This design was run with modified .lib files in place of the original ASAP7 PDK's. Gate delays, capacitances and power were changed (see the excerpt below), so these are not the results of the original ASAP7. The PDK's .lef, .gds and wire RC files are unchanged.

$ cat src/rtl/booth_mult_seq.sv
// Sequential radix-4 Booth multiplier, one Booth digit per clock, signed or unsigned operands.
// Start/busy/done handshake; the product register holds its value until the next operation completes.
//
// state  | meaning
// IDLE   | waiting for start, busy=0, done=0
// RUN    | iterating Booth digits, busy=1
// DONE   | product valid, done=1 for one cycle; start here re-enters RUN directly
module booth_mult_seq #(
  parameter int WIDTH = 32
) (
  input  logic                 clk,
  input  logic                 rst_b,
  input  logic                 start,
  input  logic                 signed_mode,
  input  logic [WIDTH-1:0]     x,
  input  logic [WIDTH-1:0]     y,
  output logic                 busy,
  output logic                 done,
  output logic [2*WIDTH-1:0]   product
);

  localparam int AW = WIDTH + 2;
  localparam int CW = $clog2(WIDTH/2 + 2);
  localparam logic [CW-1:0] LAST_SIGNED   = CW'(WIDTH/2 - 1);
  localparam logic [CW-1:0] LAST_UNSIGNED = CW'(WIDTH/2);

  typedef enum logic [1:0] {
    S_IDLE = 2'd0,
    S_RUN  = 2'd1,
    S_DONE = 2'd2
  } state_t;

  state_t state, state_nxt;

  logic [AW-1:0] m_reg;
  logic [AW-1:0] a_reg;
  logic [AW-1:0] q_reg;
  logic          q_m1;
  logic [CW-1:0] cnt;
  logic          mode_reg;

  logic          load;
  logic          last_iter;
  logic [CW-1:0] last_cnt;

  logic [2:0]    digit;
  logic [AW-1:0] mult;
  logic          neg;
  logic [AW-1:0] addend;
  logic [AW-1:0] a_sum;
  logic [2*AW:0] sh;
  logic [AW-1:0] a_shift;
  logic [AW-1:0] q_shift;
  logic          qm1_shift;

  logic [2*WIDTH-1:0] prod_s;
  logic [2*WIDTH-1:0] prod_u;

  logic [AW-1:0] m_load;
  logic [AW-1:0] q_load;

  assign load      = start && (state != S_RUN);
  assign last_cnt  = mode_reg ? LAST_SIGNED : LAST_UNSIGNED;
  assign last_iter = (state == S_RUN) && (cnt == last_cnt);

  assign m_load = signed_mode ? {{2{x[WIDTH-1]}}, x} : {2'b00, x};
  assign q_load = signed_mode ? {{2{y[WIDTH-1]}}, y} : {2'b00, y};

  // State register
  always_ff @(posedge clk or negedge rst_b) begin
    if (!rst_b) begin
      state <= S_IDLE;
    end else begin
      state <= state_nxt;
    end
  end

  // Next-state logic
  always_comb begin
    state_nxt = state;
    case (state)
      S_IDLE:  state_nxt = start ? S_RUN : S_IDLE;
      S_RUN:   state_nxt = last_iter ? S_DONE : S_RUN;
      S_DONE:  state_nxt = start ? S_RUN : S_IDLE;
      default: state_nxt = S_IDLE;
    endcase
  end

  // Output decode
  always_comb begin
    busy = 1'b0;
    done = 1'b0;
    case (state)
      S_RUN:   busy = 1'b1;
      S_DONE:  done = 1'b1;
      default: begin
        busy = 1'b0;
        done = 1'b0;
      end
    endcase
  end

  // Booth digit decode: selects 0, M or 2M and whether to subtract
  assign digit = {q_reg[1:0], q_m1};

  always_comb begin
    mult = '0;
    neg  = 1'b0;
    case (digit)
      3'b001, 3'b010: mult = m_reg;
      3'b011:         mult = {m_reg[AW-2:0], 1'b0};
      3'b100: begin
        mult = {m_reg[AW-2:0], 1'b0};
        neg  = 1'b1;
      end
      3'b101, 3'b110: begin
        mult = m_reg;
        neg  = 1'b1;
      end
      default: begin
        mult = '0;
        neg  = 1'b0;
      end
    endcase
  end

  assign addend = neg ? ~mult : mult;
  assign a_sum  = a_reg + addend + {{(AW-1){1'b0}}, neg};

  assign sh        = {{2{a_sum[AW-1]}}, a_sum[AW-1:1], a_sum[0], q_reg, q_m1} >> 2;
  assign a_shift   = sh[2*AW:AW+1];
  assign q_shift   = sh[AW:1];
  assign qm1_shift = sh[0];

  // Signed runs shift only WIDTH bits, so two stale multiplier bits remain at the bottom of Q
  assign prod_s = {a_shift[WIDTH-1:0], q_shift[AW-1:2]};
  assign prod_u = {a_shift[WIDTH-3:0], q_shift};

  always_ff @(posedge clk or negedge rst_b) begin
    if (!rst_b) begin
      m_reg    <= '0;
      a_reg    <= '0;
      q_reg    <= '0;
      q_m1     <= 1'b0;
      cnt      <= '0;
      mode_reg <= 1'b0;
      product  <= '0;
    end else if (load) begin
      m_reg    <= m_load;
      a_reg    <= '0;
      q_reg    <= q_load;
      q_m1     <= 1'b0;
      cnt      <= '0;
      mode_reg <= signed_mode;
    end else if (state == S_RUN) begin
      a_reg <= a_shift;
      q_reg <= q_shift;
      q_m1  <= qm1_shift;
      cnt   <= cnt + 1'b1;
      if (last_iter) begin
        product <= mode_reg ? prod_s : prod_u;
      end
    end
  end

endmodule

$ cat config.mk
export PLATFORM = asap7
export DESIGN_NAME = booth_mult_seq
export DESIGN_NICKNAME = d
export VERILOG_FILES = /design/src/rtl/booth_mult_seq.sv
export SDC_FILE = /design/constraint.sdc
export NUM_CORES = 1
export LEC_CHECK = 0
export ABC_CLOCK_PERIOD_IN_PS = 1000
export BUFFER_PORTS_ARGS = -buffer_cell BUFx2_ASAP7_75t_R
export CORE_MARGIN = 0.75
export CORE_UTILIZATION = 45
export CORNER = WC
export CTS_CLUSTER_DIAMETER = 20
export DETAILED_ROUTE_END_ITERATION = 7
export PLACE_DENSITY = 0.62
export REMOVE_ABC_BUFFERS = 1
export SLEW_MARGIN = 20
export SYNTH_ARGS = -nofsm -noshare
export SYNTH_HDL_FRONTEND = slang
export SYNTH_SLANG_ARGS = --single-unit
export WC_NLDM_LIB_FILES = /design/modified/asap7sc7p5t_AO_RVT_SS_nldm_211120.lib /design/modified/asap7sc7p5t_INVBUF_RVT_SS_nldm_220122.lib /design/modified/asap7sc7p5t_OA_RVT_SS_nldm_211120.lib /design/modified/asap7sc7p5t_SIMPLE_RVT_SS_nldm_211120.lib /design/modified/asap7sc7p5t_SEQ_RVT_SS_nldm_220123.lib
$ cat constraint.sdc
# times in ps, capacitances in fF
create_clock -name clk -period 1000 [get_ports clk]
set_clock_uncertainty 5 [all_clocks]
set_input_delay 50 -clock clk [delete_from_list [all_inputs] [get_ports clk]]
set_output_delay 50 -clock clk [all_outputs]
set_load 5 [all_outputs]
$ cat asap7_excerpts/config.mk
# Excerpt of asap7/config.mk
# A value set with ?= is a default, which the design's own settings replace.
export DONT_USE_CELLS          = *x1p*_ASAP7* *xp*_ASAP7*
export DONT_USE_CELLS          += SDF* ICG*
export MIN_ROUTING_LAYER       ?= M2
export MIN_CLK_ROUTING_LAYER   ?= M4
export MAX_ROUTING_LAYER       ?= M7
$ cat asap7_excerpts/tech.lef
# Excerpt of asap7/lef/asap7_tech_1x_201209.lef
LAYER M1
  TYPE ROUTING ;
  DIRECTION VERTICAL ;
  PITCH 0.036 ;
  WIDTH 0.018 ;
END M1
LAYER M2
  TYPE ROUTING ;
  DIRECTION HORIZONTAL ;
  WIDTH 0.018 ;
  PITCH 0.045 0.036 ;
END M2
LAYER M3
  TYPE ROUTING ;
  DIRECTION VERTICAL ;
  PITCH 0.036 ;
  WIDTH 0.018 ;
END M3
LAYER M4
  TYPE ROUTING ;
  DIRECTION HORIZONTAL ;
  PITCH 0.048 ;
  WIDTH 0.024 ;
END M4
LAYER M5
  TYPE ROUTING ;
  DIRECTION VERTICAL ;
  PITCH 0.048 ;
  WIDTH 0.024 ;
END M5
LAYER M6
  TYPE ROUTING ;
  DIRECTION HORIZONTAL ;
  PITCH 0.064 ;
  WIDTH 0.032 ;
END M6
LAYER M7
  TYPE ROUTING ;
  DIRECTION VERTICAL ;
  PITCH 0.064 ;
  WIDTH 0.032 ;
  TYPE ROUTING ;
  DIRECTION VERTICAL ;
END M7
# Excerpt of asap7/lef/asap7sc7p5t_28_R_1x_220121a.lef
SITE asap7sc7p5t
  CLASS CORE ;
  SIZE 0.054 BY 0.270 ;
END asap7sc7p5t
$ cat asap7_excerpts/setRC.tcl
# Excerpt of asap7/setRC.tcl
# kohm/um and fF/um, for estimates until the routed wires are extracted.
set_layer_rc -layer M2 -resistance 4.62311E-02 -capacitance 1.84542E-01
set_layer_rc -layer M3 -resistance 3.63251E-02 -capacitance 1.53955E-01
set_layer_rc -layer M4 -resistance 2.03083E-02 -capacitance 1.89434E-01
set_layer_rc -layer M5 -resistance 1.93005E-02 -capacitance 1.71593E-01
set_layer_rc -layer M6 -resistance 1.18619E-02 -capacitance 1.76146E-01
set_layer_rc -layer M7 -resistance 1.25311E-02 -capacitance 1.47030E-01
set_wire_rc -signal -resistance 3.23151E-02 -capacitance 1.73323E-01
set_wire_rc -clock -resistance 5.13971E-02 -capacitance 1.44549E-01
$ cat asap7_excerpts/modified/cells.lib
/* Modified .lib (not the original ASAP7 values) */
/* Excerpt of the modified library that the flow read. Cells: for some kinds of gate, the type with
   the most instances after synthesis of run 1. Some cells of the worst setup path after layout of
   run 1 are included. Delay tables are given for some arcs of that path, cut to the rows and
   columns near its slews and loads. Where several tables fit an arc's edges, the slowest sets its
   delay; tables that set no delay on this path are left out. The other tables are samples, cut to
   their first index points. All files have the units and conditions of the first. Other cells,
   attributes and tables are omitted. */
/* /design/modified/asap7sc7p5t_AO_RVT_SS_nldm_211120.lib (modified) */
library (asap7sc7p5t_AO_RVT_SS_nldm_211120) {
  delay_model : table_lookup;
  capacitive_load_unit (1,ff);
  leakage_power_unit : "1pW";
  time_unit : "1ps";
  voltage_unit : "1V";
  input_threshold_pct_fall : 50;
  input_threshold_pct_rise : 50;
  nom_voltage : 0.63;
  output_threshold_pct_fall : 50;
  output_threshold_pct_rise : 50;
  slew_lower_threshold_pct_fall : 10;
  slew_lower_threshold_pct_rise : 10;
  slew_upper_threshold_pct_fall : 90;
  slew_upper_threshold_pct_rise : 90;
  lu_table_template (delay_template_7x7_x1) {
    variable_1 : input_net_transition;
    variable_2 : total_output_net_capacitance;
  }
  cell (AO21x1_ASAP7_75t_R) {
    area : 0.08748;
    leakage_power () {
      value : 1164.77;
    }
    pin (Y) {
      direction : output;
      function : "(A1 * A2) + (B)";
    }
    pin (A1) {
      direction : input;
      capacitance : 0.571102;
      rise_capacitance : 0.571102;
      fall_capacitance : 0.562837;
    }
    pin (A2) {
      direction : input;
      capacitance : 0.58636;
      rise_capacitance : 0.586096;
      fall_capacitance : 0.58636;
    }
    pin (B) {
      direction : input;
      capacitance : 0.587347;
      rise_capacitance : 0.583129;
      fall_capacitance : 0.587347;
    }
  }
  cell (AOI211x1_ASAP7_75t_R) {
    area : 0.17496;
    pin (Y) {
      direction : output;
      function : "(!A1 * !B * !C) + (!A2 * !B * !C)";
      timing () {
        related_pin : "A1";
        timing_sense : negative_unate;
        timing_type : combinational;
        cell_rise (delay_template_7x7_x1) {
          index_1 ("40, 80");
          index_2 ("2.88, 5.76");
          values ( \
            "35.8039, 56.2579", \
            "40.7935, 61.7482" \
          );
        }
      }
    }
    pin (A1) {
      direction : input;
      capacitance : 0.844411;
      rise_capacitance : 0.841529;
      fall_capacitance : 0.844411;
    }
    pin (A2) {
      direction : input;
      capacitance : 0.935577;
      rise_capacitance : 0.925031;
      fall_capacitance : 0.935577;
    }
    pin (B) {
      direction : input;
      capacitance : 0.910329;
      rise_capacitance : 0.900634;
      fall_capacitance : 0.910329;
    }
    pin (C) {
      direction : input;
      capacitance : 1.00389;
      rise_capacitance : 1.00389;
      fall_capacitance : 1.00073;
    }
  }
}
/* /design/modified/asap7sc7p5t_INVBUF_RVT_SS_nldm_220122.lib (modified) */
library (asap7sc7p5t_INVBUF_RVT_SS_nldm_211120) {
  lu_table_template (delay_template_7x7_x1) {
    variable_1 : input_net_transition;
    variable_2 : total_output_net_capacitance;
  }
  cell (BUFx2_ASAP7_75t_R) {
    area : 0.0729;
    leakage_power () {
      value : 1471;
    }
    pin (Y) {
      direction : output;
      function : "A";
      timing () {
        related_pin : "A";
        timing_sense : positive_unate;
        timing_type : combinational;
        cell_rise (delay_template_7x7_x1) {
          index_1 ("160, 320");
          index_2 ("11.52, 23.04, 46.08");
          values ( \
            "85.8933, 119.086, 185.395", \
            "103.898, 137.119, 203.752" \
          );
        }
      }
    }
    pin (A) {
      direction : input;
      capacitance : 0.62806;
      rise_capacitance : 0.62806;
      fall_capacitance : 0.627905;
    }
  }
  cell (INVx1_ASAP7_75t_R) {
    area : 0.04374;
    leakage_power () {
      value : 396.008;
    }
    pin (Y) {
      direction : output;
      function : "!A";
      timing () {
        related_pin : "A";
        timing_sense : negative_unate;
        timing_type : combinational;
        cell_rise (delay_template_7x7_x1) {
          index_1 ("5, 10");
          index_2 ("0.72, 1.44, 2.88");
          values ( \
            "7.05458, 10.3825, 16.9539", \
            "8.3109, 11.6618, 18.2407" \
          );
        }
      }
    }
    pin (A) {
      direction : input;
      capacitance : 0.752396;
      rise_capacitance : 0.752396;
      fall_capacitance : 0.751546;
    }
  }
}
/* /design/modified/asap7sc7p5t_OA_RVT_SS_nldm_211120.lib (modified) */
library (asap7sc7p5t_OA_RVT_SS_nldm_211120) {
  lu_table_template (delay_template_7x7_x1) {
    variable_1 : input_net_transition;
    variable_2 : total_output_net_capacitance;
  }
  power_lut_template (power_template_7x7_x1) {
    variable_1 : input_transition_time;
    variable_2 : total_output_net_capacitance;
  }
  cell (OA211x2_ASAP7_75t_R) {
    area : 0.11664;
    leakage_power () {
      value : 1593.75;
    }
    pin (Y) {
      direction : output;
      function : "(A1 * B * C) + (A2 * B * C)";
      timing () {
        related_pin : "C";
        timing_sense : positive_unate;
        timing_type : combinational;
        when : "(A1 * !A2 * B)";
        cell_rise (delay_template_7x7_x1) {
          index_1 ("10, 20, 40");
          index_2 ("1.44, 2.88");
          values ( \
            "31.7544, 36.8311", \
            "33.4918, 38.5761", \
            "36.5513, 41.5861" \
          );
        }
      }
      internal_power () {
        related_pin : "C";
        when : "(!A1 * A2 * B)";
        rise_power (power_template_7x7_x1) {
          index_1 ("5, 10, 20");
          index_2 ("1.44, 2.88, 5.76");
          values ( \
            "0.118247, 0.121346, 0.125752", \
            "0.117691, 0.120799, 0.125246", \
            "0.116712, 0.120067, 0.124451" \
          );
        }
      }
    }
    pin (A1) {
      direction : input;
      capacitance : 0.488719;
      rise_capacitance : 0.486058;
      fall_capacitance : 0.488719;
    }
    pin (A2) {
      direction : input;
      capacitance : 0.519915;
      rise_capacitance : 0.519915;
      fall_capacitance : 0.519429;
    }
    pin (B) {
      direction : input;
      capacitance : 0.394137;
      rise_capacitance : 0.394137;
      fall_capacitance : 0.38873;
    }
    pin (C) {
      direction : input;
      capacitance : 0.405168;
      rise_capacitance : 0.405168;
      fall_capacitance : 0.397731;
    }
  }
}
/* /design/modified/asap7sc7p5t_SIMPLE_RVT_SS_nldm_211120.lib (modified) */
library (asap7sc7p5t_SIMPLE_RVT_SS_nldm_211120) {
  lu_table_template (delay_template_7x7_x1) {
    variable_1 : input_net_transition;
    variable_2 : total_output_net_capacitance;
  }
  power_lut_template (power_template_7x7_x1) {
    variable_1 : input_transition_time;
    variable_2 : total_output_net_capacitance;
  }
  cell (AND3x1_ASAP7_75t_R) {
    area : 0.08748;
    leakage_power () {
      value : 678.51;
    }
    pin (Y) {
      direction : output;
      function : "(A * B * C)";
      timing () {
        related_pin : "A";
        timing_sense : positive_unate;
        timing_type : combinational;
        cell_rise (delay_template_7x7_x1) {
          index_1 ("5, 10, 20");
          index_2 ("0.72, 1.44");
          values ( \
            "32.0394, 37.8678", \
            "33.2488, 39.0428", \
            "36.021, 41.8321" \
          );
        }
      }
    }
    pin (A) {
      direction : input;
      capacitance : 0.515748;
      rise_capacitance : 0.514223;
      fall_capacitance : 0.515748;
    }
    pin (B) {
      direction : input;
      capacitance : 0.480465;
      rise_capacitance : 0.480465;
      fall_capacitance : 0.471865;
    }
    pin (C) {
      direction : input;
      capacitance : 0.479722;
      rise_capacitance : 0.479722;
      fall_capacitance : 0.46946;
    }
  }
  cell (MAJx2_ASAP7_75t_R) {
    area : 0.13122;
    leakage_power () {
      value : 1291.51;
    }
    pin (Y) {
      direction : output;
      function : "(A * B) + (A * C) + (B * C)";
      timing () {
        related_pin : "A";
        timing_sense : positive_unate;
        timing_type : combinational;
        cell_rise (delay_template_7x7_x1) {
          index_1 ("5, 10");
          index_2 ("1.44, 2.88, 5.76");
          values ( \
            "23.1483, 27.4476, 34.8928", \
            "24.2618, 28.5492, 36.0035" \
          );
        }
      }
    }
    pin (A) {
      direction : input;
      capacitance : 0.561439;
      rise_capacitance : 0.56115;
      fall_capacitance : 0.561439;
    }
    pin (B) {
      direction : input;
      capacitance : 1.05669;
      rise_capacitance : 1.04821;
      fall_capacitance : 1.05669;
    }
    pin (C) {
      direction : input;
      capacitance : 0.891447;
      rise_capacitance : 0.891447;
      fall_capacitance : 0.889723;
    }
  }
  cell (NAND2x1_ASAP7_75t_R) {
    area : 0.08748;
    leakage_power () {
      value : 642.537;
    }
    pin (Y) {
      direction : output;
      function : "(!A) + (!B)";
      timing () {
        related_pin : "A";
        timing_sense : negative_unate;
        timing_type : combinational;
        cell_fall (delay_template_7x7_x1) {
          index_1 ("80, 160");
          index_2 ("2.88, 5.76, 11.52");
          values ( \
            "45.2173, 63.1288, 93.9252", \
            "58.4582, 81.1961, 117.7" \
          );
        }
      }
      internal_power () {
        related_pin : "B";
        rise_power (power_template_7x7_x1) {
          index_1 ("5, 10");
          index_2 ("0.72, 1.44");
          values ( \
            "0.0959971, 0.0989997", \
            "0.0920545, 0.0958142" \
          );
        }
      }
    }
    pin (A) {
      direction : input;
      capacitance : 1.07288;
      rise_capacitance : 1.07288;
      fall_capacitance : 1.03521;
    }
    pin (B) {
      direction : input;
      capacitance : 1.07236;
      rise_capacitance : 1.07225;
      fall_capacitance : 1.07236;
    }
  }
  cell (NOR2x1_ASAP7_75t_R) {
    area : 0.08748;
    leakage_power () {
      value : 1082.02;
    }
    pin (Y) {
      direction : output;
      function : "(!A * !B)";
      timing () {
        related_pin : "A";
        timing_sense : negative_unate;
        timing_type : combinational;
        cell_rise (delay_template_7x7_x1) {
          index_1 ("5, 10");
          index_2 ("0.72, 1.44, 2.88");
          values ( \
            "12.2713, 16.3634, 24.4583", \
            "13.7076, 17.83, 25.9582" \
          );
        }
      }
    }
    pin (A) {
      direction : input;
      capacitance : 1.01542;
      rise_capacitance : 0.986139;
      fall_capacitance : 1.01542;
    }
    pin (B) {
      direction : input;
      capacitance : 1.03211;
      rise_capacitance : 1.03211;
      fall_capacitance : 1.03025;
    }
  }
  cell (OR3x1_ASAP7_75t_R) {
    area : 0.08748;
    leakage_power () {
      value : 468.679;
    }
    pin (Y) {
      direction : output;
      function : "(A) + (B) + (C)";
    }
    pin (A) {
      direction : input;
      capacitance : 0.713933;
      rise_capacitance : 0.713933;
      fall_capacitance : 0.712971;
    }
    pin (B) {
      direction : input;
      capacitance : 0.664174;
      rise_capacitance : 0.655602;
      fall_capacitance : 0.664174;
    }
    pin (C) {
      direction : input;
      capacitance : 0.664851;
      rise_capacitance : 0.653237;
      fall_capacitance : 0.664851;
    }
  }
  cell (OR5x1_ASAP7_75t_R) {
    area : 0.11664;
    pin (Y) {
      direction : output;
      function : "(A) + (B) + (C) + (D) + (E)";
      timing () {
        related_pin : "D";
        timing_sense : positive_unate;
        timing_type : combinational;
        cell_fall (delay_template_7x7_x1) {
          index_1 ("5, 10, 20");
          index_2 ("2.88, 5.76");
          values ( \
            "58.8353, 70.9396", \
            "59.5871, 71.7054", \
            "60.9003, 72.9999" \
          );
        }
      }
    }
    pin (A) {
      direction : input;
      capacitance : 0.627975;
      rise_capacitance : 0.627975;
      fall_capacitance : 0.625269;
    }
    pin (B) {
      direction : input;
      capacitance : 0.565161;
      rise_capacitance : 0.557054;
      fall_capacitance : 0.565161;
    }
    pin (C) {
      direction : input;
      capacitance : 0.563152;
      rise_capacitance : 0.552599;
      fall_capacitance : 0.563152;
    }
    pin (D) {
      direction : input;
      capacitance : 0.564816;
      rise_capacitance : 0.552386;
      fall_capacitance : 0.564816;
    }
    pin (E) {
      direction : input;
      capacitance : 0.613171;
      rise_capacitance : 0.599455;
      fall_capacitance : 0.613171;
    }
  }
  cell (TIEHIx1_ASAP7_75t_R) {
    area : 0.04374;
    leakage_power () {
      value : 0.801249;
    }
    pin (H) {
      direction : output;
      function : "1";
    }
  }
  cell (XOR2x2_ASAP7_75t_R) {
    area : 0.16038;
    leakage_power () {
      value : 2468.65;
    }
    pin (Y) {
      direction : output;
      function : "(A * !B) + (!A * B)";
      timing () {
        related_pin : "B";
        timing_sense : negative_unate;
        timing_type : combinational;
        when : "A";
        cell_rise (delay_template_7x7_x1) {
          index_1 ("80, 160");
          index_2 ("11.52, 23.04, 46.08");
          values ( \
            "85.1715, 115.251, 175.089", \
            "96.5731, 126.655, 186.549" \
          );
        }
      }
    }
    pin (A) {
      direction : input;
      capacitance : 0.872673;
      rise_capacitance : 0.807012;
      fall_capacitance : 0.872673;
    }
    pin (B) {
      direction : input;
      capacitance : 0.928191;
      rise_capacitance : 0.928191;
      fall_capacitance : 0.919947;
    }
  }
}
/* /design/modified/asap7sc7p5t_SEQ_RVT_SS_nldm_220123.lib (modified) */
library (asap7sc7p5t_SEQ_RVT_SS_nldm_220123) {
  lu_table_template (delay_template_7x7) {
    variable_1 : input_net_transition;
    variable_2 : total_output_net_capacitance;
  }
  power_lut_template (passive_power_template_7x1) {
    variable_1 : input_transition_time;
  }
  cell (DFFASRHQNx1_ASAP7_75t_R) {
    area : 0.37908;
    leakage_power () {
      value : 1882.06;
    }
    pin (QN) {
      direction : output;
      function : "IQN";
      timing () {
        related_pin : "CLK";
        timing_sense : non_unate;
        timing_type : rising_edge;
        cell_fall (delay_template_7x7) {
          index_1 ("20, 40");
          index_2 ("5.76, 11.52, 23.04");
          values ( \
            "133.877, 167.54, 227.442", \
            "140.984, 174.683, 234.565" \
          );
        }
      }
    }
    pin (CLK) {
      direction : input;
      capacitance : 0.551157;
      rise_capacitance : 0.551157;
      fall_capacitance : 0.550413;
      internal_power () {
        when : "(!D * !RESETN * !SETN * !QN)";
        rise_power (passive_power_template_7x1) {
          index_1 ("5, 10");
          values ( \
            "0.208023, 0.206482" \
          );
        }
      }
    }
    pin (D) {
      direction : input;
      capacitance : 0.67032;
      rise_capacitance : 0.67032;
      fall_capacitance : 0.66255;
    }
    pin (RESETN) {
      direction : input;
      capacitance : 0.894112;
      rise_capacitance : 0.894112;
      fall_capacitance : 0.890354;
    }
    pin (SETN) {
      direction : input;
      capacitance : 1.30354;
      rise_capacitance : 1.30354;
      fall_capacitance : 1.30289;
    }
    ff (IQN,IQNN) {
      clear : "!SETN";
      clocked_on : "CLK";
      next_state : "!D";
      preset : "!RESETN";
    }
  }
}
# results with the modified .lib
Word level (Yosys, flattened, before mapping)
Cells that the tools add are included.
{"block": "word_totals", "ff_bits": 175, "input_bits": 68, "out_inout_bits": 66, "word_cells": 52}
{"block": "classes", "add_sub_neg": 3, "n_eq_ne": 10, "n_mux": 20, "bitwise_logic": 2, "n_reduce_logical": 9}
{"op": "$mux W34", "n": 7}
{"op": "$pmux W34 S2", "n": 1}
{"op": "$mux W64", "n": 1}
{"op": "$add A34 B1 Y34", "n": 1}
{"op": "$add A34 B34 Y34", "n": 1}
{"op": "$not A34 Y34", "n": 1}
{"op": "$mux W5", "n": 3}
{"op": "$eq A3 B3 Y1 const B", "n": 3}
{"op": "$eq A3 B2 Y1 const B", "n": 2}
{"op": "$mux W1", "n": 6}
{"op": "$add A5 B1 Y5 const B", "n": 1}
{"op": "$eq A5 B5 Y1", "n": 1}
{"op": "$pmux W2 S2", "n": 1}
{"op": "$reduce_or A2 Y1", "n": 2}
{"op": "$reduce_or A4 Y1", "n": 1}
{"op": "$eq A3 B1 Y1 const B", "n": 1}
{"op": "$reduce_and A3 Y1", "n": 1}
{"op": "$reduce_or A3 Y1", "n": 1}
{"op": "$eq A2 B1 Y1 const B", "n": 1}
{"op": "$eq A2 B2 Y1 const B", "n": 1}
{"op": "$logic_and A1 B1 Y1", "n": 2}
{"op": "$logic_not A2 Y1", "n": 1}
{"op": "$mux W2", "n": 1}
{"op": "$ne A2 B1 Y1 const B", "n": 1}
{"op": "other kinds (2)", "n": 2}

Longest topological paths before layout
Gate-level depths: netlist of run 1.
{"block": "depth", "word_depth": 9, "depth_mapped": 13, "depth_no_buf": 11}

Worst setup path after synthesis of run 1
No wires, ideal clock.
{"block": "synth_path", "path_kind": "register -> register", "startpoint": "reg q_m1", "endpoint": "reg product[60]", "setup_ps": 36.0, "t_arrival_ps": 645.7, "t_required_ps": 959.0, "slack_ps": 313.2, "stages_incl_launch_ff": 13, "path_buffers": 1, "synth_period_minus_slack_ps": 686.8, "cell_sequence": "DFFASRHQNx1 -> NAND2x2 -> BUFx2 -> OA211x2 -> AND2x2 -> FAx1 -> AO33x2 -> OR5x1 -> AO21x1 -> AND2x2 -> OA21x2 -> XOR2x2 -> OA222x2"}
{"block": "synth_via", "elab_chain_len": 8, "elab_cells_between_ends": 16, "cone_classes": "add/sub: 2; eq/ne: 6; mux: 4; bitwise: 1; reduce/logical: 3"}
{"item": "start: declaration", "line": "38", "text": "logic q_m1;"}
{"item": "start signal: assignment", "line": "158", "text": "q_m1 <= qm1_shift;"}
{"item": "$eq A3 B3 Y1, or another cell as far along", "line": "109", "text": "case (digit)"}
{"item": "$reduce_or A4 Y1 (no source line) or $reduce_or A2 Y1 (tied branches)"}
{"item": "$pmux W34 S2", "line": "109"}
{"item": "$not A34 Y34", "line": "127", "text": "assign addend = neg ? ~mult : mult;"}
{"item": "$mux W34", "line": "127"}
{"item": "$add A34 B34 Y34", "line": "128", "text": "assign a_sum = a_reg + addend + {{(AW-1){1'b0}}, neg};"}
{"item": "$add A34 B1 Y34 (*)", "line": "128"}
{"item": "$mux W64 (*)", "line": "161", "text": "product <= mode_reg ? prod_s : prod_u;"}
{"item": "end signal: assignment", "line": "161"}
{"item": "end: declaration", "line": "19", "text": "output logic [2*WIDTH-1:0] product"}
Mark *: on every way between the ends. The rest lies on a longest branch, timed or not.
A chain may end at the register's enable or synchronous reset.

Final worst setup path of run 1
{"block": "layout_path", "startpoint": "reg q_reg[0]", "endpoint": "reg product[62]"}
{"block": "layout_via", "elab_chain_len": 8, "elab_cells_between_ends": 16, "cone_classes": "add/sub: 2; eq/ne: 6; mux: 4; bitwise: 1; reduce/logical: 3"}
{"item": "start: declaration", "line": "37", "text": "logic [AW-1:0] q_reg;"}
{"item": "start signal: assignment", "line": "151", "text": "q_reg <= q_load;"}
{"item": "start signal: assignment", "line": "157", "text": "q_reg <= q_shift;"}
{"item": "$eq A3 B3 Y1, or another cell as far along", "line": "109"}
{"item": "$reduce_or A4 Y1 (no source line) or $reduce_or A2 Y1 (tied branches)"}
{"item": "$pmux W34 S2", "line": "109"}
{"item": "$not A34 Y34", "line": "127"}
{"item": "$mux W34", "line": "127"}
{"item": "$add A34 B34 Y34", "line": "128"}
{"item": "$add A34 B1 Y34 (*)", "line": "128"}
{"item": "$mux W64 (*)", "line": "161"}
Marked as above.

Use of the excerpt's cells after synthesis of run 1
{"cell_type": "DFFASRHQNx1", "n": 172, "area_um2": 65.202}
{"cell_type": "INVx1", "n": 142, "area_um2": 6.211}
{"cell_type": "NAND2x1", "n": 114, "area_um2": 9.973}
{"cell_type": "AO21x1", "n": 109, "area_um2": 9.535}
{"cell_type": "OA211x2", "n": 84, "area_um2": 9.798}
{"cell_type": "OR3x1", "n": 80, "area_um2": 6.998}
{"cell_type": "BUFx2", "n": 74, "area_um2": 5.395}
{"cell_type": "AND3x1", "n": 72, "area_um2": 6.299}
{"cell_type": "XOR2x2", "n": 51, "area_um2": 8.179}
{"cell_type": "MAJx2", "n": 17, "area_um2": 2.231}
{"cell_type": "NOR2x1", "n": 16, "area_um2": 1.400}
{"cell_type": "AOI211x1", "n": 4, "area_um2": 0.700}
{"cell_type": "OR5x1", "n": 3, "area_um2": 0.350}
{"cell_type": "TIEHIx1", "n": 1, "area_um2": 0.044}
{"cell_type": "other types (32)", "n": 425, "area_um2": 58.801}
{"cell_type": "all cells", "n": 1364, "area_um2": 191.115}

Worst setup path after layout of run 1, arc by arc
With extracted wires. A load is pins plus wire; the timer also models wire resistance, so a delay can differ from the table's value at that load.
{"block": "layout_path_start", "path_kind": "register -> register", "launch_clk_at_ps": 131.0}
{"cell_type": "DFFASRHQNx1", "pins": "CLK->QN", "edges": "rise->fall", "input_wire_delay_ps": 0.0, "in_slew_ps": 25.8, "fanout": 7, "load_cap_fF": 7.27, "cell_delay_ps": 144.4}
{"cell_type": "XOR2x2", "pins": "B->Y", "edges": "fall->rise", "input_wire_delay_ps": 0.8, "in_slew_ps": 107.4, "fanout": 31, "load_cap_fF": 34.86, "cell_delay_ps": 138.2}
{"cell_type": "BUFx2", "pins": "A->Y", "edges": "rise->rise", "input_wire_delay_ps": 2.2, "in_slew_ps": 227.5, "fanout": 13, "load_cap_fF": 14.12, "cell_delay_ps": 98.7}
{"cell_type": "NAND2x1", "pins": "A->Y", "edges": "rise->fall", "input_wire_delay_ps": 4.7, "in_slew_ps": 104.4, "fanout": 3, "load_cap_fF": 2.96, "cell_delay_ps": 49.7}
{"cell_type": "AO31x2", "pins": "A1->Y", "edges": "fall->fall", "input_wire_delay_ps": 0.2, "in_slew_ps": 54.9, "fanout": 3, "load_cap_fF": 2.19, "cell_delay_ps": 29.9}
{"cell_type": "AO33x2", "pins": "B1->Y", "edges": "fall->fall", "input_wire_delay_ps": 0.1, "in_slew_ps": 15.0, "fanout": 2, "load_cap_fF": 1.61, "cell_delay_ps": 45.7}
{"cell_type": "OR5x1", "pins": "D->Y", "edges": "fall->fall", "input_wire_delay_ps": 0.2, "in_slew_ps": 19.0, "fanout": 4, "load_cap_fF": 3.76, "cell_delay_ps": 64.2}
{"cell_type": "AOI211x1", "pins": "A1->Y", "edges": "fall->rise", "input_wire_delay_ps": 0.6, "in_slew_ps": 40.2, "fanout": 3, "load_cap_fF": 3.23, "cell_delay_ps": 38.1}
{"cell_type": "OA31x2", "pins": "A2->Y", "edges": "rise->rise", "input_wire_delay_ps": 0.7, "in_slew_ps": 63.7, "fanout": 2, "load_cap_fF": 1.41, "cell_delay_ps": 43.3}
{"cell_type": "OA21x2", "pins": "A2->Y", "edges": "rise->rise", "input_wire_delay_ps": 0.1, "in_slew_ps": 16.5, "fanout": 4, "load_cap_fF": 4.13, "cell_delay_ps": 33.7}
{"cell_type": "OA31x2", "pins": "A2->Y", "edges": "rise->rise", "input_wire_delay_ps": 0.5, "in_slew_ps": 30.2, "fanout": 1, "load_cap_fF": 0.50, "cell_delay_ps": 32.2}
{"cell_type": "OA211x2", "pins": "C->Y", "edges": "rise->rise", "input_wire_delay_ps": 0.0, "in_slew_ps": 12.1, "fanout": 1, "load_cap_fF": 0.73, "cell_delay_ps": 29.6}
{"block": "layout_path_end", "t_arrival_ps": 888.8, "t_required_ps": 1092.3, "slack_ps": 203.5}

# results with the modified .lib
==> results of run 1 <==
cells in the mapped netlist, types with 3 or more instances:
cell type / count / area, um^2
DFFASRHQNx1: 172 / 65.2
INVx1: 142 / 6.21
NAND2x1: 114 / 9.97
AO21x1: 109 / 9.54
OA211x2: 84 / 9.80
OR3x1: 80 / 7.00
BUFx2: 74 / 5.39
AND3x1: 72 / 6.30
OA21x2: 53 / 5.41
XOR2x2: 51 / 8.18
AOI21x1: 47 / 5.48
OAI21x1: 45 / 5.25
XNOR2x2: 37 / 5.93
AND2x2: 34 / 2.97
AO31x2: 34 / 7.93
OR2x2: 28 / 2.45
OA31x2: 24 / 5.25
OR4x1: 20 / 2.04
MAJx2: 17 / 2.23
NOR2x1: 16 / 1.40
AOI221x1: 15 / 3.06
AO221x1: 14 / 2.04
AND4x1: 12 / 1.22
AO22x1: 10 / 1.31
NOR3x1: 7 / 1.12
BUFx3: 6 / 0.525
AO211x2: 5 / 1.17
NAND3x1: 5 / 0.802
AOI211x1: 4 / 0.700
OA222x2: 4 / 0.700
NAND2x2: 3 / 0.437
OR5x1: 3 / 0.350
XNOR2x1: 3 / 0.525
worst min path at each step:
stage                     cells past startpoint  slack [ps]  start   endpoint
after CTS                                     6         0.1   y[1]   q_reg[1]
final                                         6          12   y[1]   q_reg[1]
after global placement                        3          74  x[31]  m_reg[32]
after floorplan                               0          16  rst_b   a_reg[0]
after detailed placement                      3          74  x[31]  m_reg[32]
after global routing                          6         0.4  y[31]  q_reg[31]
logic make-up (layout without fill, tap and decap cells):
| group | count (synthesis) | after routing | synth area share |
|---|---|---|---|
| fa+ha+maj | 18 | 18 | 0.0127 |
| simple gates | 397 | 397 | 0.191 |
| other cells | 1 | 172 | 0.000229 |
| flops | 172 | 172 | 0.341 |
| xor+xnor | 91 | 91 | 0.0766 |
| compound gates | 459 | 459 | 0.310 |
| buf+inv | 226 | 529 | 0.0677 |
stage by stage:
step           setup TNS [ps]  hold WS (ps)
2_1_floorplan         -129692          15.9
3_3_place_gp                0          74.2
3_5_place_dp                0          74.0
4_1_cts                     0         0.119
5_1_grt                     0         0.351
6_report                    0          11.5
layer usage:
| layer | vias to the layer above | part of all wire |
|---|---|---|
| M7 | - | 0.00044 |
| M6 | 2 | 0 |
| M5 | 2 | 0.020 |
| M4 | 120 | 0.084 |
| M3 | 792 | 0.50 |
| M2 | 8432 | 0.39 |
| M1 | 5582 | - |
final cells by class:
cell class	count	area [um^2]	area share
Inverter	142	6.27	0.0273
Clock inverter	10	1.40	0.00609
Tap cell	152	4.43	0.0193
Timing Repair Buffer	356	28.4	0.123
Clock buffer	21	3.75	0.0163
Tie cell	172	7.52	0.0327
Multi-Input combinational cell	965	113	0.491
Sequential cell	172	65.2	0.284
worst max-delay path, delay by kind of cell (launching register included):
kind	cells	cell delay [ps]
AOI/OAI and AO/OA	7	253
xor gates and xnor gates	1	138
buffers and inverters	1	99
DFF	1	144
and+or+nand+nor	2	114
timing repair:
item	CTS	global route
hold buffers	198	3
hold endpoints to repair	164	13
endpoints found under the setup margin	0	0
==> impl_metrics.env, run 1 <==
export IMPL_outcome="finished clean"
export IMPL_layout_nets=1895
export IMPL_use_m4=0.0252
export IMPL_grt_pass1_vias=13400
export IMPL_num_vias=14900
export IMPL_tightest_slew_ps=267
export IMPL_wire_per_inst_um=2.26
export IMPL_cts_tree="built"
export IMPL_cp_common_cell="OA31x2"
export IMPL_portBuffers=133
export IMPL_numCtsBuffers=17
export IMPL_largest_register_ffs=64
export IMPL_cts_max_level=4
export IMPL_synth_async_sr_flop_share=1.00
export IMPL_fill_cells=2308
export IMPL_syn_avg_cell_area_um2=0.140
export IMPL_drt_m2_wl_um=1770
export IMPL_final_common_cell="BUFx2"
export IMPL_initial_core_util=0.453
export IMPL_viasPerCell=7.50
export IMPL_cp_slowest_cell="DFFASRHQNx1"
export IMPL_endpoint="product[62]"
export IMPL_die_w_um=22.1
export IMPL_setup_viol=0
export IMPL_synth_flop_cell="DFFASRHQNx1"
export IMPL_m3_length_um=2260
export IMPL_cts_setup_buffers=0
export IMPL_r2r_end="product[62]"
export IMPL_ff2ff_path_depth=11
export IMPL_die_h_um=22.1
export IMPL_required_ps=1092
export IMPL_place_congestion=0.573
export IMPL_ant_nets=0
export IMPL_slew_viol_final=0
export IMPL_hpwl_um=3170
export IMPL_post_place_ws_ps=217
export IMPL_hold_violations=0
export IMPL_top_level_ports=134
export IMPL_fp_dieArea_um2=489
export IMPL_slowest_delay_ps=144
export IMPL_r2r_slack_ps=204
export IMPL_placed_area_um2=208
export IMPL_core_um2=422
export IMPL_grt_max_degree=88
export IMPL_clockBufferDepth=2
export IMPL_layout_common_cells="339 x BUFx2, 172 x DFFASRHQNx1, 172 x TIEHIx1, 139 x INVx1, 114 x NAND2x1"
export IMPL_startpoint="q_reg[0]"
export IMPL_slew_headroom=0.167
export IMPL_period_share=0.796
export IMPL_fin_cells=1990
export IMPL_timing_rr_start="q_reg[0]"
export IMPL_synth_cell_type_count=46
export IMPL_layout_min_cycle_time_ps=796
export IMPL_post_route_util=0.544
export IMPL_top_usage_layer="M2"
export IMPL_synthCells=1364
export IMPL_clock_sinks=172
export IMPL_syn_cell_area_um2=191
export IMPL_place_inst=1751
export IMPL_maxCapViolations=0
export IMPL_cp_arrival_ps=889
export IMPL_ys_ff_latch=172
export IMPL_worstHoldPathType="input port to register"
export IMPL_m3_usage=0.230
export IMPL_final_area_um2=230
export IMPL_grt_overflow_total=0
export IMPL_path_class="register to register"
export IMPL_floorplan_rows=76
export IMPL_clock_latency_ps=132
export IMPL_critPathLaunchType="register"
export IMPL_crit_fanout=31
export IMPL_crit_chain="XOR2x2 > BUFx2 > NAND2x1 > AO31x2 > AO33x2 > OR5x1 > AOI211x1 > OA31x2 > OA21x2 > OA31x2 > OA211x2"
export IMPL_routed_wl_um=4500
export IMPL_grtUsageTotal=0.113
export IMPL_fmax_mhz=1260
export IMPL_critPathCaptureType="register"
export IMPL_synth_warnings=1
export IMPL_grt_first_pass_wirelength_um=6970
export IMPL_ys_seq_area_frac=0.341
export IMPL_cts_root_buf="BUFx4"
export IMPL_fin_ws_ps=204
export IMPL_drc=0
export IMPL_rsz0062_at_grt="no"
export IMPL_clk_pin_slew_worst_paths_ps=27
export IMPL_diodes=0
export IMPL_route_m4_wl_um=377
export IMPL_drive_above_1_share=0.421
export IMPL_grt_util_m2=0.272
export IMPL_dr_pass1_iters=4
export IMPL_synthToLayoutAreaGrowth_pct=20.3
export IMPL_drt_iter0_drc=350
Power of run 1 is not shown: default switching activity piles up to over one toggle a cycle in this logic, so the estimate is an artifact.
==> inputs of run 2 (changes only) <==
Settings changed: ABC_CLOCK_PERIOD_IN_PS 1000 to 808.
Clock period 1000 ps to 808 ps, I/O delays scaled along.
# results with the modified .lib
==> run 2 against run 1 <==
Design area up 0.33%. Setup slack worse by 110 ps. Register-to-register slack worse by 110 ps. Via count up 0.87%. Die area unchanged. Global-route usage up 0.13 points. Final cell count up 0.85%. Count of clock-buffer cells in the layout down 2. Largest cell class unchanged. Critical endpoint is now product[60]. Critical path depth unchanged.
==> impl_metrics.env, run 2 (synthesis gave the netlist of run 1 again) <==
export IMPL_outcome="finished clean"
export IMPL_die_h_um=22.1
export IMPL_cts_tree="built"
export IMPL_cp_slowest_cell="DFFASRHQNx1"
export IMPL_critPathCaptureType="register"
export IMPL_synthToLayoutAreaGrowth_pct=20.7
export IMPL_drt_m2_wl_um=1780
export IMPL_hpwl_um=3190
export IMPL_slew_headroom=0.115
export IMPL_clock_latency_ps=132
export IMPL_layout_nets=1912
export IMPL_portBuffers=133
export IMPL_diodes=0
export IMPL_num_vias=15100
export IMPL_critPathLaunchType="register"
export IMPL_drc=0
export IMPL_fp_dieArea_um2=489
export IMPL_crit_buf_inv=1
export IMPL_cts_root_buf="BUFx4"
export IMPL_core_um2=422
export IMPL_floorplan_rows=76
export IMPL_final_common_cell="BUFx2"
export IMPL_drive_above_1_share=0.426
export IMPL_clk_pin_slew_worst_paths_ps=27
export IMPL_crit_chain="BUFx10 > XOR2x2 > NAND2x1 > AND3x1 > XNOR2x2 > OR4x1 > OA211x2 > OA221x2 > OA21x2 > XOR2x2 > OA222x2"
export IMPL_crit_fanout=56
export IMPL_dr_pass1_iters=4
export IMPL_viasPerCell=7.50
export IMPL_required_ps=900
export IMPL_worstHoldPathType="input port to register"
export IMPL_fmax_mhz=1400
export IMPL_grtUsageTotal=0.114
export IMPL_period_share=0.882
export IMPL_setup_viol=0
export IMPL_hold_violations=0
export IMPL_drt_iter0_drc=345
export IMPL_grt_overflow_total=0
export IMPL_clock_sinks=172
export IMPL_grt_pass1_vias=13600
export IMPL_path_class="register to register"
export IMPL_place_congestion=0.592
export IMPL_cp_arrival_ps=805
export IMPL_m3_length_um=2250
export IMPL_maxCapViolations=0
export IMPL_clockBufferDepth=2
export IMPL_cts_max_level=4
export IMPL_tightest_slew_ps=283
export IMPL_cts_hold_buf=207
export IMPL_slowest_delay_ps=116
export IMPL_route_m4_wl_um=419
export IMPL_grt_first_pass_wirelength_um=7020
export IMPL_grt_max_degree=102
export IMPL_post_route_util=0.546
export IMPL_die_w_um=22.1
export IMPL_ant_nets=0
export IMPL_rsz0062_at_grt="no"
export IMPL_path_delay_family="XOR/XNOR gates"
export IMPL_slew_viol_final=0
export IMPL_routed_wl_um=4540
export IMPL_wire_per_inst_um=2.26
export IMPL_initial_core_util=0.453
export IMPL_top_level_ports=134
export IMPL_cp_common_cell="XOR2x2"
export IMPL_layout_common_cells="357 x BUFx2, 172 x DFFASRHQNx1, 172 x TIEHIx1, 139 x INVx1, 114 x NAND2x1"
export IMPL_largest_register_ffs=64
export IMPL_cts_setup_buffers=0
export IMPL_numCtsBuffers=17
export IMPL_layout_min_cycle_time_ps=713
## run 2: cell types whose count changed in the layout (fill, tap and decap cells not counted), moves of 2 or more
cell,before,now
BUFx24,3,1
BUFx5,7,10
CKINVDCx5p33,2,5
BUFx6f,2,0
BUFx2,339,357
BUFx16f,2,0
## run 2: through the flow
step | cell area, um^2 | hold WS, ps | worst slack, ps | cells | TNS (ps)
floorplan | 192 | 6.30 | -1631 | 1451 | -162896
finish | 231 | 11.6 | 95.0 | 2007 | 0
global route | 231 | 0.217 | 75.1 | 2007 | 0
detailed placement | 208 | 60.9 | 109 | 1757 | 0
global placement | 208 | 60.4 | 121 | 1757 | 0
CTS | 230 | 0.313 | 100 | 1995 | 0
## run 2: routing by layer
layer / GRT usage / vias to the layer above / part of all wire
M1: - / 5617 / -
M2: 0.273 / 8520 / 0.39
M3: 0.230 / 810 / 0.49
M4: 0.0299 / 113 / 0.092
M5: 0.0261 / 0 / 0.021
M6: 0 / 0 / 0
M7: 0 / - / 0
## run 2: worst paths after layout
check / start / end / slack (ps) / cells past startpoint
worst max-delay path: q_reg[1] / product[60] / 95 / 11
worst min-delay path: x[11] / m_reg[11] / 12 / 6
worst max register to register: q_reg[1] / product[60] / 95 / 11
worst min register to register: q_reg[5] / q_reg[3] / 75 / 1
max in group asynchronous: rst_b / m_reg[26] / 663 / 6
min in group asynchronous: rst_b / product[18] / 13 / 6
## run 2: cell type report
type / instances / area [um^2]
fill: 2331 / 192
multi-input combinational: 965 / 113
sequential: 172 / 65.2
timing repair buffer: 373 / 28.1
tie: 172 / 7.52
inverter: 142 / 6.27
tap: 152 / 4.43
clock buffer: 19 / 3.92
clock inverter: 12 / 2.22
## run 2: worst min-delay path: stages
cell and delay [ps]:
BUFx2 21, BUFx2 24, BUFx2 24, AND3x1 21, BUFx2 24, AO21x1 20
Power of run 2 is left out for the same reason.
==> inputs of run 3 (changes only) <==
Settings changed: ABC_CLOCK_PERIOD_IN_PS 808 to 620, PLACE_DENSITY 0.62 to 0.64.
Clock period 808 ps to 620 ps, I/O delays scaled along.
# results with the modified .lib
==> run 3 against run 2 <==
The run now ends with negative setup slack unresolved. Fmax up 12%. Via count up 6.2%. Final cell count up 8.7%. Sequential cell count unchanged. Critical path type unchanged.
==> impl_metrics.env, run 3 (synthesis gave the netlist of run 1 again) <==
export IMPL_layout_min_cycle_time_ps=635
export IMPL_violations="negative setup slack"
export IMPL_outcome="complete, but fails checks"
export IMPL_critPathLaunchType="register"
export IMPL_slew_viol_final=0
export IMPL_diodes=0
export IMPL_clk_pin_slew_worst_paths_ps=27
export IMPL_viasPerCell=7.34
export IMPL_grt_overflow_total=0
export IMPL_top_level_ports=134
export IMPL_crit_fanout=8
export IMPL_floorplan_rows=76
export IMPL_grt_pass1_vias=14300
export IMPL_placed_area_um2=216
export IMPL_clockBufferDepth=2
export IMPL_worstHoldPathType="input port to register"
export IMPL_drive_above_1_share=0.486
export IMPL_clock_latency_ps=135
export IMPL_place_congestion=0.598
export IMPL_critPathCaptureType="register"
export IMPL_fin_ws_ps=-14.8
export IMPL_drt_iter0_drc=328
export IMPL_hold_violations=0
export IMPL_tightest_slew_ps=239
export IMPL_ant_nets=0
export IMPL_maxCapViolations=0
export IMPL_largest_register_ffs=64
export IMPL_drt_m2_wl_um=1820
export IMPL_die_h_um=22.1
export IMPL_grtUsageTotal=0.120
export IMPL_period_share=1.02
export IMPL_numCtsBuffers=17
export IMPL_required_ps=716
export IMPL_cts_tree="built"
export IMPL_die_w_um=22.1
export IMPL_m3_length_um=2400
export IMPL_rsz0062_at_grt="yes"
export IMPL_clock_sinks=172
export IMPL_fmax_mhz=1580
export IMPL_path_class="register to register"
export IMPL_initial_core_util=0.453
export IMPL_post_place_ws_ps=-18.7
export IMPL_cts_max_level=4
export IMPL_slew_headroom=0.253
export IMPL_route_m4_wl_um=477
export IMPL_cts_root_buf="BUFx4"
export IMPL_grt_first_pass_wirelength_um=7370
export IMPL_final_common_cell="BUFx2"
export IMPL_num_vias=16000
export IMPL_wire_per_inst_um=2.20
export IMPL_fp_dieArea_um2=489
export IMPL_drc=0
export IMPL_core_um2=422
export IMPL_dr_pass1_iters=4
export IMPL_setup_viol=13
export IMPL_hpwl_um=3260
export IMPL_routed_wl_um=4810
export IMPL_cp_arrival_ps=731
export IMPL_layout_common_cells="494 x BUFx2, 172 x DFFASRHQNx1, 172 x TIEHIx1, 138 x INVx1, 109 x AO21x1"
export IMPL_final_area_um2=247
export IMPL_final_setup_tns_ps=-93.2
export IMPL_grt_max_degree=123
export IMPL_portBuffers=133
export IMPL_layout_nets=2085
export IMPL_synthToLayoutAreaGrowth_pct=29.1
==> run 3: cell types whose count changed in the layout (fill, tap and decap cells not counted), moves of 3 or more <==
| cell | change |
|---|---|
| AO22x2 | +3 |
| BUFx6f | +10 |
| NAND2x2 | +10 |
| NAND2x1 | -10 |
| BUFx12f | +3 |
| AO22x1 | -3 |
| AND3x2 | +7 |
| AND3x1 | -7 |
| BUFx5 | -7 |
| BUFx12 | +3 |
| BUFx2 | +137 |
| BUFx3 | +24 |
==> run 3: final timing paths <==
kind	from	cells after the start	slack (ps)	to
min reg2reg	q_reg[20]	1	74	q_reg[18]
max	q_m1	12	-15	product[62]
min in group asynchronous	rst_b	5	12	product[63]
min	y[5]	7	8	q_reg[5]
max in group asynchronous	rst_b	6	477	m_reg[25]
max reg2reg	q_m1	12	-15	product[62]
==> run 3: cell type report <==
class,count,area [um^2]
sequential,172,65.2
clock inverter,11,2.11
fill,2333,175
inverter,142,6.28
multi-input combinational,965,114
timing repair buffer,546,42.9
tie,172,7.52
clock buffer,21,4.43
tap,152,4.43
==> run 3: through the flow <==
stage | util | instances | hold slack (ps)
finish | 0.585 | 2181 | 8.05
global route | 0.585 | 2181 | 1.82
CTS | 0.578 | 2167 | 0.782
detailed placement | 0.512 | 1851 | 55.9
global placement | 0.512 | 1851 | 55.3
floorplan | - | 1451 | -3.10
==> run 3: repair_timing <==
action                                  CTS  global route
pin swaps                                 9            28
hold endpoints to repair                157             0
endpoints found under the setup margin   35            34
cloned                                    2             2
setup buffers                             7             8
hold buffers                            275             0
==> run 3: metal layers <==
metal / vias to the layer above / global-route usage / part of all wire
M6: 0 / 0 / 0
M7: - / 0 / 0
M4: 115 / 0.0283 / 0.099
M5: 0 / 0.0270 / 0.022
M2: 9005 / 0.291 / 0.38
M1: 5962 / - / -
M3: 919 / 0.241 / 0.50
==> run 3: worst max-delay path, stage by stage, from the launching register on <==
cell,delay [ps]
DFFASRHQNx1,104
BUFx3,43
NAND2x2,35
BUFx6f,36
OR3x1,26
AND3x2,48
XNOR2x2,51
OR5x1,67
AOI211x1,41
OA31x2,45
OA21x2,33
OA31x2,32
OA211x2,30
Power of run 3 is left out for the same reason.
